**config.mk**
```make
export PLATFORM = asap7
export DESIGN_NAME = tpm_fifo_if
export DESIGN_NICKNAME = d
export VERILOG_FILES = /design/src/rtl/tpm_fifo_pkg.sv /design/src/rtl/tpm_fifo_if_locality_arb.sv /design/src/rtl/tpm_fifo_if.sv
export SDC_FILE = /design/constraint.sdc
export NUM_CORES = 1
export LEC_CHECK = 0
export ABC_AREA = 1
export CORE_ASPECT_RATIO = 1.25
export CORE_MARGIN = 2.5
export CORE_UTILIZATION = 40
export CORNER = TC
export DETAILED_ROUTE_END_ITERATION = 10
export DONT_BUFFER_PORTS = 1
export GPL_TIMING_DRIVEN = 0
export HOLD_SLACK_MARGIN = 12.0
export PLACE_DENSITY_LB_ADDON = 0.12
export REMOVE_ABC_BUFFERS = 1
export SYNTH_ARGS = -nofsm -noshare
export SYNTH_HDL_FRONTEND = slang
export SYNTH_SLANG_ARGS = --single-unit
```
**constraint.sdc**
```tcl
# times in ps, capacitances in fF
create_clock -name clk_i -period 560 [get_ports clk_i]
set_input_delay 168 -clock clk_i [delete_from_list [all_inputs] [get_ports clk_i]]
set_output_delay 168 -clock clk_i [all_outputs]
set_load 2 [all_outputs]
```
**src/rtl/tpm_fifo_pkg.sv**
```systemverilog
// Shared definitions for the TPM FIFO-interface block: register offsets,
// STS/ACCESS bit positions and the command FSM encoding.
package tpm_fifo_pkg;

    // Register offsets within a locality's 4 KiB window
    localparam logic [11:0] RegAccess = 12'h000;
    localparam logic [11:0] RegSts    = 12'h018;
    localparam logic [11:0] RegFifo   = 12'h024;
    localparam logic [11:0] RegDidVid = 12'hF00;

    localparam int unsigned NumLoc = 5;

    // TPM_STS byte 0 bit positions
    localparam int unsigned StsValid     = 7;
    localparam int unsigned StsCmdReady  = 6;
    localparam int unsigned StsGo        = 5;
    localparam int unsigned StsDataAvail = 4;
    localparam int unsigned StsExpect    = 3;

    // TPM_ACCESS bit positions
    localparam int unsigned AccValid   = 7;
    localparam int unsigned AccActive  = 5;
    localparam int unsigned AccPending = 2;
    localparam int unsigned AccReqUse  = 1;

    typedef enum logic [1:0] {
        StIdle,
        StReception,
        StExecution,
        StCompletion
    } tpm_state_e;

endpackage

```
**src/rtl/tpm_fifo_if_locality_arb.sv**
```systemverilog
// TPM_ACCESS register: active locality, pending requests and grant logic.
module tpm_locality_arb
    import tpm_fifo_pkg::*;
(
    input  logic       clk_i,
    input  logic       rst_i,
    input  logic       acc_wr_i,
    input  logic [2:0] wr_loc_i,
    input  logic       req_use_i,
    input  logic       relinquish_i,
    input  logic [2:0] rd_loc_i,
    output logic       active_valid_o,
    output logic [2:0] active_loc_o,
    output logic       release_o,
    output logic [7:0] rdata_o
);

    logic              active_valid_q, active_valid_d;
    logic [2:0]        active_loc_q, active_loc_d;
    logic [NumLoc-1:0] pending_q, pending_d;
    logic              own_active;
    logic [2:0]        low_idx;

    assign own_active = active_valid_q && (active_loc_q == wr_loc_i);

    // Lowest-numbered pending locality wins the next grant
    always_comb begin
        low_idx = '0;
        for (int i = NumLoc - 1; i >= 0; i--) begin
            if (pending_q[i]) low_idx = 3'(i);
        end
    end

    // Request/release handling; a release in the same write is applied first
    always_comb begin
        active_valid_d = active_valid_q;
        active_loc_d   = active_loc_q;
        pending_d      = pending_q;
        release_o      = 1'b0;
        if (acc_wr_i) begin
            if (relinquish_i && own_active) begin
                release_o      = 1'b1;
                active_valid_d = 1'b0;
            end
            if (req_use_i) begin
                if (!active_valid_q && (pending_q == '0)) begin
                    active_valid_d = 1'b1;
                    active_loc_d   = wr_loc_i;
                end else if (!own_active || release_o) begin
                    pending_d[wr_loc_i] = 1'b1;
                end
            end
        end
        // Grant waits one cycle after a release so the release settles first
        if (!active_valid_q && (pending_q != '0)) begin
            active_valid_d     = 1'b1;
            active_loc_d       = low_idx;
            pending_d[low_idx] = 1'b0;
        end
    end

    // Arbitration state
    always_ff @(posedge clk_i or posedge rst_i) begin
        if (rst_i) begin
            active_valid_q <= 1'b0;
            active_loc_q   <= '0;
            pending_q      <= '0;
        end else begin
            active_valid_q <= active_valid_d;
            active_loc_q   <= active_loc_d;
            pending_q      <= pending_d;
        end
    end

    // ACCESS read value as seen by the reading locality
    always_comb begin
        rdata_o             = '0;
        rdata_o[AccValid]   = 1'b1;
        rdata_o[AccActive]  = active_valid_q && (active_loc_q == rd_loc_i);
        rdata_o[AccPending] = |pending_q;
    end

    assign active_valid_o = active_valid_q;
    assign active_loc_o   = active_loc_q;

endmodule

```
**src/rtl/tpm_fifo_if.sv**
```systemverilog
// TPM FIFO-interface register block behind lpc_periph: decodes TPM cycles,
// moves command/response bytes through the buffer RAM and runs the
// exec/complete/abort handshake with firmware.
module tpm_fifo_if
    import tpm_fifo_pkg::*;
#(
    parameter int unsigned RAM_ADDR_WIDTH = 11,
    parameter logic [31:0] DID_VID        = 32'h0123_1234
) (
    input  logic                      clk_i,
    input  logic                      rst_i,
    input  logic [15:0]               lpc_addr_i,
    input  logic [7:0]                lpc_data_i,
    input  logic                      lpc_data_wr_i,
    output logic                      lpc_wr_done_o,
    input  logic                      lpc_data_req_i,
    output logic                      lpc_data_rd_o,
    output logic [7:0]                lpc_data_o,
    output logic                      exec_o,
    output logic                      abort_o,
    input  logic                      complete_i,
    output logic [3:0]                locality_o,
    output logic [RAM_ADDR_WIDTH-1:0] buf_len_o,
    input  logic [RAM_ADDR_WIDTH-1:0] resp_len_i,
    output logic [RAM_ADDR_WIDTH-1:0] ram_addr_o,
    output logic [7:0]                ram_data_o,
    output logic                      ram_wr_o,
    input  logic [7:0]                ram_data_i
);

    localparam int unsigned Aw = RAM_ADDR_WIDTH;
    localparam logic [Aw:0] BufSize = {1'b1, {Aw{1'b0}}};

    tpm_state_e    state_q, state_d;
    logic [Aw:0]   wptr_q, wptr_d;
    logic [31:0]   cmd_size_q, cmd_size_d;
    logic [Aw-1:0] rptr_q, rptr_d, rlen_q, rlen_d, buf_len_q, buf_len_d;
    logic [3:0]    loc_q, loc_d;
    logic          exec_q, exec_d, abort_q, abort_d;

    logic       wr_seen_q, wr_done_q, req_q, rd_slot_q, rd_q;
    logic [7:0] data_q;
    logic       cpl_s1_q, cpl_s2_q, cpl_s3_q;

    logic [3:0]  loc;
    logic [11:0] off;
    logic        loc_ok, loc_owner, hit_access, hit_sts, hit_fifo, hit_did;
    logic        wr_acc, rd_start, sts_wr, fifo_wr, fifo_rd, ram_wr, cpl_edge;
    logic        act_valid, arb_release, expect_flag, data_avail;
    logic [2:0]  act_loc;
    logic [7:0]  acc_rdata, sts_byte, rd_val;
    logic [15:0] burst;

    assign loc        = lpc_addr_i[15:12];
    assign off        = lpc_addr_i[11:0];
    assign loc_ok     = loc < 4'd5;
    // With no locality active, STS/FIFO are open to any valid locality
    assign loc_owner  = loc_ok && (!act_valid || (act_loc == loc[2:0]));
    assign hit_access = loc_ok && (off == RegAccess);
    assign hit_sts    = loc_ok && (off[11:2] == RegSts[11:2]);
    assign hit_fifo   = loc_ok && (off == RegFifo);
    assign hit_did    = loc_ok && (off[11:2] == RegDidVid[11:2]);

    assign wr_acc   = lpc_data_wr_i && !wr_seen_q;
    assign rd_start = lpc_data_req_i && !req_q;
    assign sts_wr   = wr_acc && hit_sts && loc_owner && (off[1:0] == 2'd0);
    assign fifo_wr  = wr_acc && hit_fifo && loc_owner && (state_q == StReception);
    assign fifo_rd  = rd_slot_q && hit_fifo && loc_owner && (state_q == StCompletion);
    assign ram_wr   = fifo_wr && (wptr_q != BufSize);
    assign cpl_edge = cpl_s2_q && !cpl_s3_q;

    tpm_locality_arb u_arb (
        .clk_i          (clk_i),
        .rst_i          (rst_i),
        .acc_wr_i       (wr_acc && hit_access),
        .wr_loc_i       (loc[2:0]),
        .req_use_i      (lpc_data_i[AccReqUse]),
        .relinquish_i   (lpc_data_i[AccActive]),
        .rd_loc_i       (loc[2:0]),
        .active_valid_o (act_valid),
        .active_loc_o   (act_loc),
        .release_o      (arb_release),
        .rdata_o        (acc_rdata)
    );

    assign expect_flag = (state_q == StReception) &&
                         !((wptr_q >= (Aw+1)'(6)) && (32'(wptr_q) == cmd_size_q));
    assign data_avail  = (state_q == StCompletion) && (rptr_q < rlen_q);

    // STS status byte and burstCount
    always_comb begin
        sts_byte               = '0;
        sts_byte[StsValid]     = 1'b1;
        sts_byte[StsCmdReady]  = (state_q == StIdle);
        sts_byte[StsDataAvail] = data_avail;
        sts_byte[StsExpect]    = expect_flag;
        burst = '0;
        if (state_q == StReception) begin
            burst = 16'(BufSize - wptr_q);
        end else if (data_avail) begin
            burst = 16'(rlen_q - rptr_q);
        end
    end

    // Register read mux; anything not claimed below reads 0xFF
    always_comb begin
        rd_val = 8'hFF;
        if (hit_access) begin
            rd_val = acc_rdata;
        end else if (hit_did) begin
            rd_val = DID_VID[{off[1:0], 3'b000} +: 8];
        end else if (hit_sts && loc_owner) begin
            case (off[1:0])
                2'd0:    rd_val = sts_byte;
                2'd1:    rd_val = burst[7:0];
                2'd2:    rd_val = burst[15:8];
                default: rd_val = 8'h00;
            endcase
        end else if (hit_fifo && loc_owner && data_avail) begin
            rd_val = ram_data_i;
        end
    end

    // Command FSM next-state and datapath updates
    always_comb begin
        state_d    = state_q;
        wptr_d     = wptr_q;
        cmd_size_d = cmd_size_q;
        rptr_d     = rptr_q;
        rlen_d     = rlen_q;
        buf_len_d  = buf_len_q;
        loc_d      = loc_q;
        exec_d     = exec_q;
        abort_d    = abort_q;
        unique case (state_q)
            StIdle: begin
                if (sts_wr && lpc_data_i[StsCmdReady]) begin
                    state_d    = StReception;
                    wptr_d     = '0;
                    cmd_size_d = '0;
                end
            end
            StReception: begin
                if (ram_wr) begin
                    wptr_d = wptr_q + 1'b1;
                    // Header bytes 2..5 carry the big-endian commandSize
                    if ((wptr_q >= (Aw+1)'(2)) && (wptr_q <= (Aw+1)'(5))) begin
                        cmd_size_d = {cmd_size_q[23:0], lpc_data_i};
                    end
                end
                if (sts_wr) begin
                    if (lpc_data_i[StsCmdReady]) begin
                        state_d = StIdle;
                    end else if (lpc_data_i[StsGo] && !expect_flag) begin
                        state_d   = StExecution;
                        exec_d    = 1'b1;
                        buf_len_d = wptr_q[Aw-1:0];
                        loc_d     = loc;
                    end
                end
                if (arb_release) state_d = StIdle;
            end
            StExecution: begin
                if (sts_wr && lpc_data_i[StsCmdReady]) abort_d = 1'b1;
                if (cpl_edge) begin
                    exec_d  = 1'b0;
                    abort_d = 1'b0;
                    rlen_d  = resp_len_i;
                    rptr_d  = '0;
                    state_d = abort_q ? StIdle : StCompletion;
                end
            end
            StCompletion: begin
                if (fifo_rd && data_avail) rptr_d = rptr_q + 1'b1;
                if (sts_wr && lpc_data_i[StsCmdReady]) state_d = StIdle;
                if (arb_release) state_d = StIdle;
            end
            default: state_d = StIdle;
        endcase
    end

    // FSM and datapath registers
    always_ff @(posedge clk_i or posedge rst_i) begin
        if (rst_i) begin
            state_q    <= StIdle;
            wptr_q     <= '0;
            cmd_size_q <= '0;
            rptr_q     <= '0;
            rlen_q     <= '0;
            buf_len_q  <= '0;
            loc_q      <= '0;
            exec_q     <= 1'b0;
            abort_q    <= 1'b0;
        end else begin
            state_q    <= state_d;
            wptr_q     <= wptr_d;
            cmd_size_q <= cmd_size_d;
            rptr_q     <= rptr_d;
            rlen_q     <= rlen_d;
            buf_len_q  <= buf_len_d;
            loc_q      <= loc_d;
            exec_q     <= exec_d;
            abort_q    <= abort_d;
        end
    end

    // LPC handshake: write ack next cycle, read data two cycles after request
    always_ff @(posedge clk_i or posedge rst_i) begin
        if (rst_i) begin
            wr_seen_q <= 1'b0;
            wr_done_q <= 1'b0;
            req_q     <= 1'b0;
            rd_slot_q <= 1'b0;
            rd_q      <= 1'b0;
            data_q    <= '0;
        end else begin
            wr_seen_q <= lpc_data_wr_i;
            wr_done_q <= wr_acc;
            req_q     <= lpc_data_req_i;
            rd_slot_q <= rd_start;
            rd_q      <= rd_slot_q;
            if (rd_slot_q) data_q <= rd_val;
        end
    end

    // complete_i crosses from the WB domain: 2-flop sync plus edge history
    always_ff @(posedge clk_i or posedge rst_i) begin
        if (rst_i) begin
            cpl_s1_q <= 1'b0;
            cpl_s2_q <= 1'b0;
            cpl_s3_q <= 1'b0;
        end else begin
            cpl_s1_q <= complete_i;
            cpl_s2_q <= cpl_s1_q;
            cpl_s3_q <= cpl_s2_q;
        end
    end

    assign lpc_wr_done_o = wr_done_q;
    assign lpc_data_rd_o = rd_q;
    assign lpc_data_o    = data_q;
    assign exec_o        = exec_q;
    assign abort_o       = abort_q;
    assign locality_o    = loc_q;
    assign buf_len_o     = buf_len_q;
    assign ram_wr_o      = ram_wr;
    assign ram_data_o    = ram_wr ? lpc_data_i : 8'h00;
    assign ram_addr_o    = fifo_wr ? wptr_q[Aw-1:0] : rptr_q;

endmodule

```
==> impl_metrics.py, run 1 <==
metrics = {
    "final_layout": {
        "areaGrowthSynthToFinish_pct": 9.89,
        "n_antenna_cell": 0,
        "design_area_um2": 129,
        "final_common_cell": "INVx1",
        "instances_no_fill": 1190,
        "final_cell_mix": "INVx1 (149), OAI21x1 (119), NAND2x1 (115)",
        "layout-drive-gt1-share_pct": 16.0,
        "final_nets": 1094,
    },
    "floorplan": {
        "fp.dieArea_um2": 491,
        "coreArea_um2": 288,
        "num_rows": 70,
        "die_w_um": 20.3,
        "ios": 95,
        "die_y_um": 24.1,
        "start_util_pct": 40.8,
    },
    "global_route": {
        "grt_pass1_vias": 7416,
        "grt_max_degree": 42,
        "track_usage_pct": 6.58,
        "grt_pass1_wl_mm": 4.10,
        "grt_overflow": 0,
    },
    "worst_setup_path": {
        "slowest_delay_ps": 42,
        "critical_path_class": "input pin to output port",
        "crit_path_top_delay_cell": "AND4x2",
        "path_max_fanout": 5,
        "crit_chain": "XNOR2x1 -> OR3x1 -> NAND2x2 -> AND4x2 -> BUFx3 -> NAND2x2 -> NOR2x1 -> AO21x2",
        "rr_worst_depth": 12,
        "worstReg2RegStart": "u_arb.active_loc_o[1]$_DFFE_PP0P_",
        "crit_end": "ram_addr_o[9]",
        "endpoint_kind": "output port",
        "cp-start-kind": "input pin",
        "worstReg2RegEnd": "cmd_size_q[24]$_DFFE_PP0P_",
        "critical_path_arrival_ps": 387,
        "crit_required_ps": 392,
        "rrSetupSlack_ps": 54,
        "cp-startpoint": "lpc_addr_i[14]",
        "worst_path_most_repeated_cell": "NAND2x2",
    },
    "power": {
        "swShare_pct": 49.0,
        "combPwrFrac_pct": 63.0,
        "seq_power_share_pct": 26.2,
        "p_per_area_nw_per_um2": 9230,
        "leakage_nw": 96.5,
        "p_int_w": 0.000607,
        "p_sw_w": 0.000583,
        "power_frac_clock_pct": 10.8,
        "ir_drop_mv": 3.21,
    },
    "job": {
        "maxCapViolations": 0,
    },
    "clock_tree": {
        "cts_buffer_depth": 2,
        "cts_buffers": 9,
        "cts_root_buf": "BUFx4",
        "cts_tree": "built",
        "cts.sinks": 110,
        "holdBufCountCts": 0,
        "clk_latency_ps": 72,
        "path_clk_slew_ps": 33,
        "cts_htree_levels": 3,
    },
    "drt": {
        "drc": 0,
        "ant_nets": 0,
        "routed_wl_mm": 2.72,
        "vias_per_cell": 6.72,
        "vias": 7997,
        "drtIter0Drc": 158,
        "dr.pass1.iters": 4,
        "wl_per_cell_um": 2.28,
    },
    "placement": {
        "placed_area_um2": 125,
        "place_inst": 1155,
        "place_congestion": 0.549,
        "io_buffer_count": 0,
        "hpwlAfterDp_mm": 2.10,
    },
    "yosys": {
        "synth-async-reset-ratio_pct": 100,
        "synth_cell_type_count": 40,
        "synth_area_um2": 117,
        "synthCells": 936,
        "yosys_warnings": 1,
        "avgSynthCellArea_um2": 0.125,
        "ys_ff_latch": 110,
        "seq_area_frac_synth_pct": 35.5,
        "synth_ff_type": "DFFASRHQNx1",
    },
    "sta": {
        "finalSetupViolCount": 0,
        "drv_slew": 0,
        "finClkSkew_ps": 5.98,
        "tightest_slew_ps": 254,
        "period_share_pct": 99.1,
        "slew-limit-headroom_pct": 20.6,
        "max_clock_freq_ghz": 1.80,
        "finalHoldViolCount": 0,
        "fin_crit_ps": 555,
    },
    "outcome": {
        "status": "finished clean",
    },
    "min_path": {
        "min_path_cells": 1,
        "min_path_type": "register to register",
    },
}
-- synthesized netlist by cell type, types with 2 or more instances --
cell type / instances / area, µm²
NOR2x1: 104 / 9.10
AOI21x1: 30 / 3.50
OAI22x1: 3 / 0.437
INVx1: 151 / 6.60
INVx2: 3 / 0.175
AOI22x1: 3 / 0.437
BUFx3: 12 / 1.05
XNOR2x2: 17 / 2.73
AND5x1: 2 / 0.233
BUFx2: 24 / 1.75
OAI21x1: 119 / 13.9
BUFx12f: 3 / 0.787
AND2x2: 35 / 3.06
NAND2x1: 116 / 10.1
NAND3x1: 5 / 0.802
AO21x1: 65 / 5.69
NAND2x2: 3 / 0.437
XNOR2x1: 3 / 0.525
OR3x1: 17 / 1.49
OR4x1: 5 / 0.510
XOR2x2: 24 / 3.85
AND2x4: 2 / 0.292
DFFASRHQNx1: 110 / 41.7
AND4x1: 18 / 1.84
AND3x1: 26 / 2.27
AO21x2: 5 / 0.510
BUFx4f: 2 / 0.233
OA21x2: 17 / 1.74
-- metal layers --
layer | track usage (%) | up-vias | wire length, µm
M2 | 13.5 | 4558 | 1030
M6 | 0 | 0 | 0
M3 | 13.9 | 278 | 1390
M7 | 0 | - | 0
M4 | 1.77 | 81 | 173
M5 | 2.59 | 0 | 128
M1 | - | 3080 | -
-- registers in the layout (all words and copies together), names as in the netlist --
register	cells
cmd_size_q	32
wptr_q	12
buf_len_o	11
rlen_q	11
rptr_q	11
lpc_data_o	8
u_arb.pending_q	5
locality_o	4
u_arb.active_loc_o	3
state_q	2
abort_o	1
cpl_s1_q	1
cpl_s2_q	1
cpl_s3_q	1
exec_o	1
lpc_data_rd_o	1
lpc_wr_done_o	1
rd_slot_q	1
req_q	1
u_arb.active_valid_o	1
wr_seen_q	1
-- kinds of logic after synthesis --
group                      after synthesis  synth area share, %
AOI/OAI and AO/OA                      246                 22.8
xor gates and xnor gates                44                 6.05
adders and majority gates                1                0.174
buffers and inverters                  196                 9.13
DFF                                    110                 35.5
other                                    1               0.0373
and+or+nand+nor                        338                 26.3
-- power groups by stage --
stage,Sequential (W),Clock (W),Combinational (W)
after CTS,0.000315,0.000131,0.000749
after floorplan,0.000314,0,0.000631
after global placement,0.000326,0,0.000705
after global routing,0.000316,0.000137,0.000789
final,0.000312,0.000128,0.000750
after detailed placement,0.000324,0,0.000738
-- repair_timing --
action                                  CTS  global route
resized for setup                         8             2
setup buffers                             4            12
endpoints found under the setup margin   25            18
hold endpoints to repair                  0             0
gates cloned                              1             2
pin swaps                                 2             5
-- worst min path at each step --
stage	slack [ps]	to	from
finish	45	cpl_s2_q$_DFF_PP0_	cpl_s1_q$_DFF_PP0_
CTS	45	cpl_s2_q$_DFF_PP0_	cpl_s1_q$_DFF_PP0_
global placement	47	cpl_s2_q$_DFF_PP0_	cpl_s1_q$_DFF_PP0_
global route	47	cpl_s2_q$_DFF_PP0_	cpl_s1_q$_DFF_PP0_
floorplan	47	cpl_s2_q$_DFF_PP0_	cpl_s1_q$_DFF_PP0_
detailed placement	47	cpl_s2_q$_DFF_PP0_	cpl_s1_q$_DFF_PP0_
-- worst max-delay path, delay by kind of cell --
family                    cells  cell delay [ps]
and+or+nand+nor               5              145
buffers and inverters         1               28
AOI/OAI and AO/OA             1               25
xor gates and xnor gates      1               16
-- final cells by class --
| type | count | area [µm²] |
|---|---|---|
| fillers | 1603 | 159 |
| multi-input cells | 632 | 65.6 |
| flip-flops and latches | 110 | 41.7 |
| inverters | 154 | 6.82 |
| tie cells | 110 | 4.81 |
| repair buffers | 28 | 4.26 |
| well taps | 140 | 4.08 |
| clock buffers | 12 | 1.34 |
| clock inverters | 4 | 0.365 |
-- through the flow --
stage	hold WS [ps]	util (%)	setup TNS (ps)	total power [W]	worst slack [ps]
after global placement	46.9	42.5	-18703	0.00103	-297
after global routing	46.7	44.8	-1.25	0.00124	-0.809
final	44.9	44.8	0	0.00119	5.20
after detailed placement	47.0	43.5	-1350	0.00106	-47.6
after floorplan	46.6	-	-7225	0.000946	-127
after CTS	45.4	44.3	0	0.00119	0.173
(Power assumes the default switching activity.)
==> run 2: changes to the inputs <==
- CORE_UTILIZATION: 40 -> 45
==> run 2 against run 1 <==
  * Register-to-register slack got worse by 15 ps
  * Via count decreased by 0.33%
  * Critical endpoint is now ram_addr_o[8]
  * Final area about the same
  * Non-clock buffer count increased by 3
  * Largest cell class unchanged
  * First-iteration DRC count decreased by 24%
  * Die area decreased by 8.7%
  * Sequential power about the same
  * Setup slack improved by 0.72 ps
  * Combinational power increased by 0.7%
  * Wire length decreased by 3.5%
  * Clock power about the same
  * Global-route usage increased by 0.41 points
==> impl_metrics.py, run 2 (synthesis gave the netlist of run 1 again) <==
metrics = {
    "floorplan": {
        "die_y_um": 23.1,
        "ios": 95,
        "fp.dieArea_um2": 448,
        "coreArea_um2": 256,
        "die_w_um": 19.4,
        "start_util_pct": 45.8,
        "num_rows": 66,
    },
    "power": {
        "p_per_area_nw_per_um2": 9280,
        "ir_drop_mv": 2.39,
        "leakage_nw": 96.3,
    },
    "sta": {
        "fin_crit_ps": 554,
        "fin_hold_ws_ps": 47.1,
        "finalHoldViolCount": 0,
        "rsz0062_at_grt": "no",
        "drv_slew": 0,
        "tightest_slew_ps": 257,
        "max_clock_freq_ghz": 1.80,
        "finClkSkew_ps": 6.41,
        "setup_slack_ps": 5.91,
        "setup-tns-final_ps": 0,
        "slew-limit-headroom_pct": 19.6,
        "period_share_pct": 98.9,
        "finalSetupViolCount": 0,
    },
    "drt": {
        "drc": 0,
        "m3WireLength_mm": 1.39,
        "drtIter0Drc": 120,
        "wl_per_cell_um": 2.21,
        "vias": 7971,
        "dr_wl_m4_um": 161,
        "wl_m2_um": 955,
        "routed_wl_mm": 2.62,
        "ant_nets": 0,
        "dr.pass1.iters": 4,
        "vias_per_cell": 6.73,
    },
    "worst_setup_path": {
        "path_max_fanout": 5,
        "critical_path_arrival_ps": 386,
        "cp-start-kind": "input pin",
        "critical_path_class": "input pin to output port",
        "crit_required_ps": 392,
        "endpoint_kind": "output port",
    },
    "clock_tree": {
        "holdBufCountCts": 0,
        "cts_htree_levels": 3,
        "cts.sinks": 110,
        "path_clk_slew_ps": 33,
        "cts_buffer_depth": 2,
        "cts_root_buf": "BUFx4",
        "clk_latency_ps": 72,
        "cts_tree": "built",
        "cts_buffers": 9,
    },
    "global_route": {
        "grt_pass1_wl_mm": 3.98,
        "grt_pass1_vias": 7362,
        "track_usage_pct": 6.99,
        "grt_overflow": 0,
        "grt_max_degree": 40,
    },
    "final_layout": {
        "largest_reg_flops": 32,
        "reg_top3": "cmd_size_q: 32 flops, wptr_q: 12 flops",
        "final_nets": 1096,
        "num-fill-cells": 1451,
        "layout-drive-gt1-share_pct": 16.0,
        "top_register": "cmd_size_q",
        "final_common_cell": "INVx1",
        "final_cell_mix": "INVx1 (149), OAI21x1 (119), NAND2x1 (115)",
        "n_antenna_cell": 0,
        "design_area_um2": 129,
        "areaGrowthSynthToFinish_pct": 9.93,
    },
    "placement": {
        "place_congestion": 0.555,
        "io_buffer_count": 0,
        "hpwlAfterDp_mm": 2.05,
        "placed_area_um2": 124,
        "place_ws_ps": -52.1,
    },
    "job": {
        "maxCapViolations": 0,
    },
    "outcome": {
        "status": "finished clean",
    },
    "min_path": {
        "min_path_type": "register to register",
    },
}
-- run 2: cell count changes in the layout (fill, tap and decap cells not counted), moves of 2 or more --
cell and change:
AO21x1 +3, AO21x2 -3, BUFx10 -2, BUFx3 +4
BUFx6f +2
-- run 2: critical path, cell delays in order --
cell and delay, ps:
XNOR2x1 17, OR3x1 40, NAND2x2 24, AND4x2 49, BUFx6f 23, NAND2x2 15
NOR2x1 18, AO21x1 27
-- run 2: path summary, 6_finish.rpt --
kind	from	end	slack [ps]	cells after the start
max reg2reg	u_arb.active_loc_o[0]$_DFFE_PP0P_	cmd_size_q[20]$_DFFE_PP0P_	39	13
min in group asynchronous	rst_i	u_arb.active_loc_o[0]$_DFFE_PP0P_	92	1
min reg2reg	cpl_s1_q$_DFF_PP0_	cpl_s2_q$_DFF_PP0_	47	1
max	lpc_addr_i[12]	ram_addr_o[8]	6	8
min	cpl_s1_q$_DFF_PP0_	cpl_s2_q$_DFF_PP0_	47	1
max in group asynchronous	rst_i	rlen_q[0]$_DFFE_PP0P_	361	2
-- run 2: what timing repair did --
action / in CTS / in global routing
setup buffers: 4 / 17
setup endpoints to repair: 33 / 18
gates cloned: 1 / 1
resized for setup: 6 / 2
pin swaps: 1 / 3
-- run 2: layer usage --
metal | vias to the layer above | global-route usage (%) | part of all wire (%)
M1 | 3082 | - | -
M2 | 4512 | 13.9 | 36
M3 | 297 | 15.4 | 53
M4 | 78 | 2.10 | 6.1
M5 | 2 | 2.33 | 4.3
M6 | 0 | 0 | 0
M7 | - | 0 | 0
-- run 2: report_power, final --
part / internal [W] / switching [W]
combinational: 0.000313 / 0.000441
sequential: 0.000251 / 0.0000598
clock: 0.0000468 / 0.0000845
total: 0.000612 / 0.000585
-- run 2: layout make-up --
cell class / instances / area (µm²) / share of cell area, %
Clock inverter: 5 / 0.714 / 0.554
Tap cell: 132 / 3.85 / 2.98
Timing Repair Buffer: 31 / 4.34 / 3.37
Tie cell: 110 / 4.81 / 3.73
Sequential cell: 110 / 41.7 / 32.3
Multi-Input combinational cell: 631 / 65.5 / 50.8
Clock buffer: 11 / 1.27 / 0.983
Inverter: 154 / 6.82 / 5.29
-- run 2: per-stage QoR --
| step | cells | util, % | total power (W) |
|---|---|---|---|
| finish | 1184 | 50.4 | 0.00120 |
| global route | 1184 | 50.4 | 0.00125 |
| CTS | 1166 | 49.7 | 0.00120 |
| detailed placement | 1145 | 48.6 | 0.00106 |
| global placement | 1135 | 47.7 | 0.00103 |
| floorplan | 1003 | - | 0.000946 |
==> run 3: changes to the inputs <==
- BUFFER_PORTS_ARGS: not set -> -buffer_cell BUFx3_ASAP7_75t_R
- DONT_BUFFER_PORTS: 1 -> not set
- clock period: 560 -> 556 ps (I/O delays scaled with it)
==> run 3 against run 2 <==
  * The flow now finishes with violations (setup timing)
  * Non-clock buffer count grew 101
  * Setup slack lost 17 ps
  * Sequential share of layout area shrank 2.5 points
  * Power grew 3.7%
  * Critical path depth grew 1
  * Flip-flop and latch count is the same
  * Global-route usage grew 0.14 points
  * Via count grew 3.9%
  * Critical path type unchanged
  * Largest power group unchanged
==> impl_metrics.py, run 3 (synthesis gave the netlist of run 1 again) <==
metrics = {
    "floorplan": {
        "ios": 95,
        "fp.dieArea_um2": 448,
        "start_util_pct": 45.8,
        "num_rows": 66,
        "coreArea_um2": 256,
        "die_y_um": 23.1,
        "die_w_um": 19.4,
    },
    "worst_setup_path": {
        "worstReg2RegEnd": "cmd_size_q[18]$_DFFE_PP0P_",
        "crit_end": "ram_addr_o[0]",
        "critical_path_class": "input pin to output port",
        "crit_required_ps": 389,
        "path_max_fanout": 5,
        "cp-startpoint": "lpc_addr_i[12]",
        "critical_path_arrival_ps": 400,
        "rrSetupSlack_ps": 52,
        "cp-start-kind": "input pin",
        "endpoint_kind": "output port",
        "worstReg2RegStart": "u_arb.active_loc_o[0]$_DFFE_PP0P_",
        "rr_worst_depth": 13,
    },
    "outcome": {
        "status": "finished with violations",
        "violations": "setup timing",
    },
    "placement": {
        "io_buffer_count": 94,
        "place_congestion": 0.566,
        "placed_area_um2": 132,
        "hpwlAfterDp_mm": 2.06,
    },
    "sta": {
        "fin_crit_ps": 567,
        "finClkSkew_ps": 6.64,
        "finalHoldViolCount": 0,
        "max_clock_freq_ghz": 1.76,
        "setup_slack_ps": -11.2,
        "rsz0062_at_grt": "yes",
        "tightest_slew_ps": 248,
        "period_share_pct": 102,
        "finalSetupViolCount": 18,
        "fin_hold_ws_ps": 46.0,
        "drv_slew": 0,
        "slew-limit-headroom_pct": 22.5,
    },
    "global_route": {
        "grt_use_m2_pct": 14.6,
        "grt_pass1_wl_mm": 4.08,
        "track_usage_pct": 7.13,
        "m4_usage_pct": 1.92,
        "grt_pass1_vias": 7748,
        "grt_overflow": 0,
        "grt.busiest_layer": "M3",
        "grt_max_degree": 41,
        "m3_usage_pct": 15.4,
    },
    "final_layout": {
        "multi_input_area_um2": 66.2,
        "seq_area_um2": 41.7,
        "num-fill-cells": 1521,
        "final_cell_mix": "INVx1 (149), OAI21x1 (119), NAND2x1 (115)",
        "areaGrowthSynthToFinish_pct": 19.0,
        "reg_top3": "cmd_size_q: 32 flops, wptr_q: 12 flops",
        "final_common_cell": "INVx1",
        "top_register": "cmd_size_q",
        "layout-drive-gt1-share_pct": 23.5,
        "final_nets": 1198,
        "n_antenna_cell": 0,
        "largest_reg_flops": 32,
        "design_area_um2": 140,
    },
    "power": {
        "p_int_w": 0.000651,
        "ir_drop_mv": 2.70,
        "power_frac_clock_pct": 11.5,
        "combPwrFrac_pct": 63.3,
        "seq_power_share_pct": 25.2,
        "swShare_pct": 47.6,
        "p_per_area_nw_per_um2": 8900,
        "finalPower_w": 0.00124,
        "leakage_nw": 114,
        "p_sw_w": 0.000591,
    },
    "drt": {
        "vias": 8282,
        "wl_per_cell_um": 2.05,
        "dr.pass1.iters": 2,
        "routed_wl_mm": 2.64,
        "drtIter0Drc": 130,
        "vias_per_cell": 6.44,
        "ant_nets": 0,
        "drc": 0,
    },
    "clock_tree": {
        "cts_tree": "built",
        "cts.sinks": 110,
        "cts_buffers": 9,
        "cts_root_buf": "BUFx4",
        "cts_htree_levels": 3,
        "clk_latency_ps": 71,
        "holdBufCountCts": 0,
        "path_clk_slew_ps": 33,
        "cts_buffer_depth": 2,
    },
    "min_path": {
        "min_path_type": "register to register",
    },
    "job": {
        "maxCapViolations": 0,
    },
}
run 3: cell count changes in the layout (fill, tap and decap cells not counted), sizes merged:
cell	change
BUF	+104
AND3	+1
INV	-3
run 3: metal layers:
metal,part of all wire [%],vias to the layer above,routed length (µm)
M4,6.6,81,173
M2,36,4605,961
M3,53,306,1390
M1,-,3290,-
M6,0,0,0
M5,4.3,0,114
M7,0,-,0
run 3: through the flow:
| stage | instances | util, % | worst slack (ps) | setup TNS (ps) |
|---|---|---|---|---|
| 2_1_floorplan | 1003 | - | -131 | -7490 |
| 5_1_grt | 1286 | 54.5 | -18.3 | -243 |
| 3_5_place_dp | 1238 | 51.7 | -84.7 | -2970 |
| 3_3_place_gp | 1229 | 50.9 | -287 | -19464 |
| 4_1_cts | 1273 | 53.9 | -17.2 | -167 |
| 6_report | 1286 | 54.5 | -11.2 | -115 |
run 3: worst min-delay path by stage:
stage | start | end | cells past startpoint
floorplan | cpl_s1_q$_DFF_PP0_ | cpl_s2_q$_DFF_PP0_ | 1
global placement | cpl_s1_q$_DFF_PP0_ | cpl_s2_q$_DFF_PP0_ | 1
detailed placement | cpl_s1_q$_DFF_PP0_ | cpl_s2_q$_DFF_PP0_ | 1
CTS | cpl_s1_q$_DFF_PP0_ | cpl_s2_q$_DFF_PP0_ | 1
global route | cpl_s1_q$_DFF_PP0_ | cpl_s2_q$_DFF_PP0_ | 1
finish | cpl_s1_q$_DFF_PP0_ | cpl_s2_q$_DFF_PP0_ | 1
run 3: timing repair:
item / 4_1_cts / 5_1_grt
gates cloned: 2 / 1
setup buffers: 17 / 12
resized for setup: 33 / 9
endpoints found under the setup margin: 35 / 37
pin swaps: 10 / 12
run 3: layout make-up:
class                      count  area share, %
timing repair buffer         132           10.0
tie                          110           3.45
clock inverter                 2          0.313
tap                          132           2.76
clock buffer                  14           1.27
inverter                     154           4.89
multi-input combinational    632           47.4
sequential                   110           29.9
run 3: power groups by stage:
stage / Sequential [W] / Clock [W] / Combinational [W]
floorplan: 0.000317 / 0 / 0.000636
global placement: 0.000327 / 0 / 0.000737
detailed placement: 0.000326 / 0 / 0.000770
CTS: 0.000315 / 0.000146 / 0.000786
global route: 0.000318 / 0.000153 / 0.000823
finish: 0.000313 / 0.000143 / 0.000786
run 3: critical path: stages:
cell and delay, ps:
BUFx12f 13, XNOR2x1 18, OR3x1 40, NAND2x2 16, AND4x2 50, BUFx6f 27, NAND2x2 14, AO21x1 29
BUFx3 21
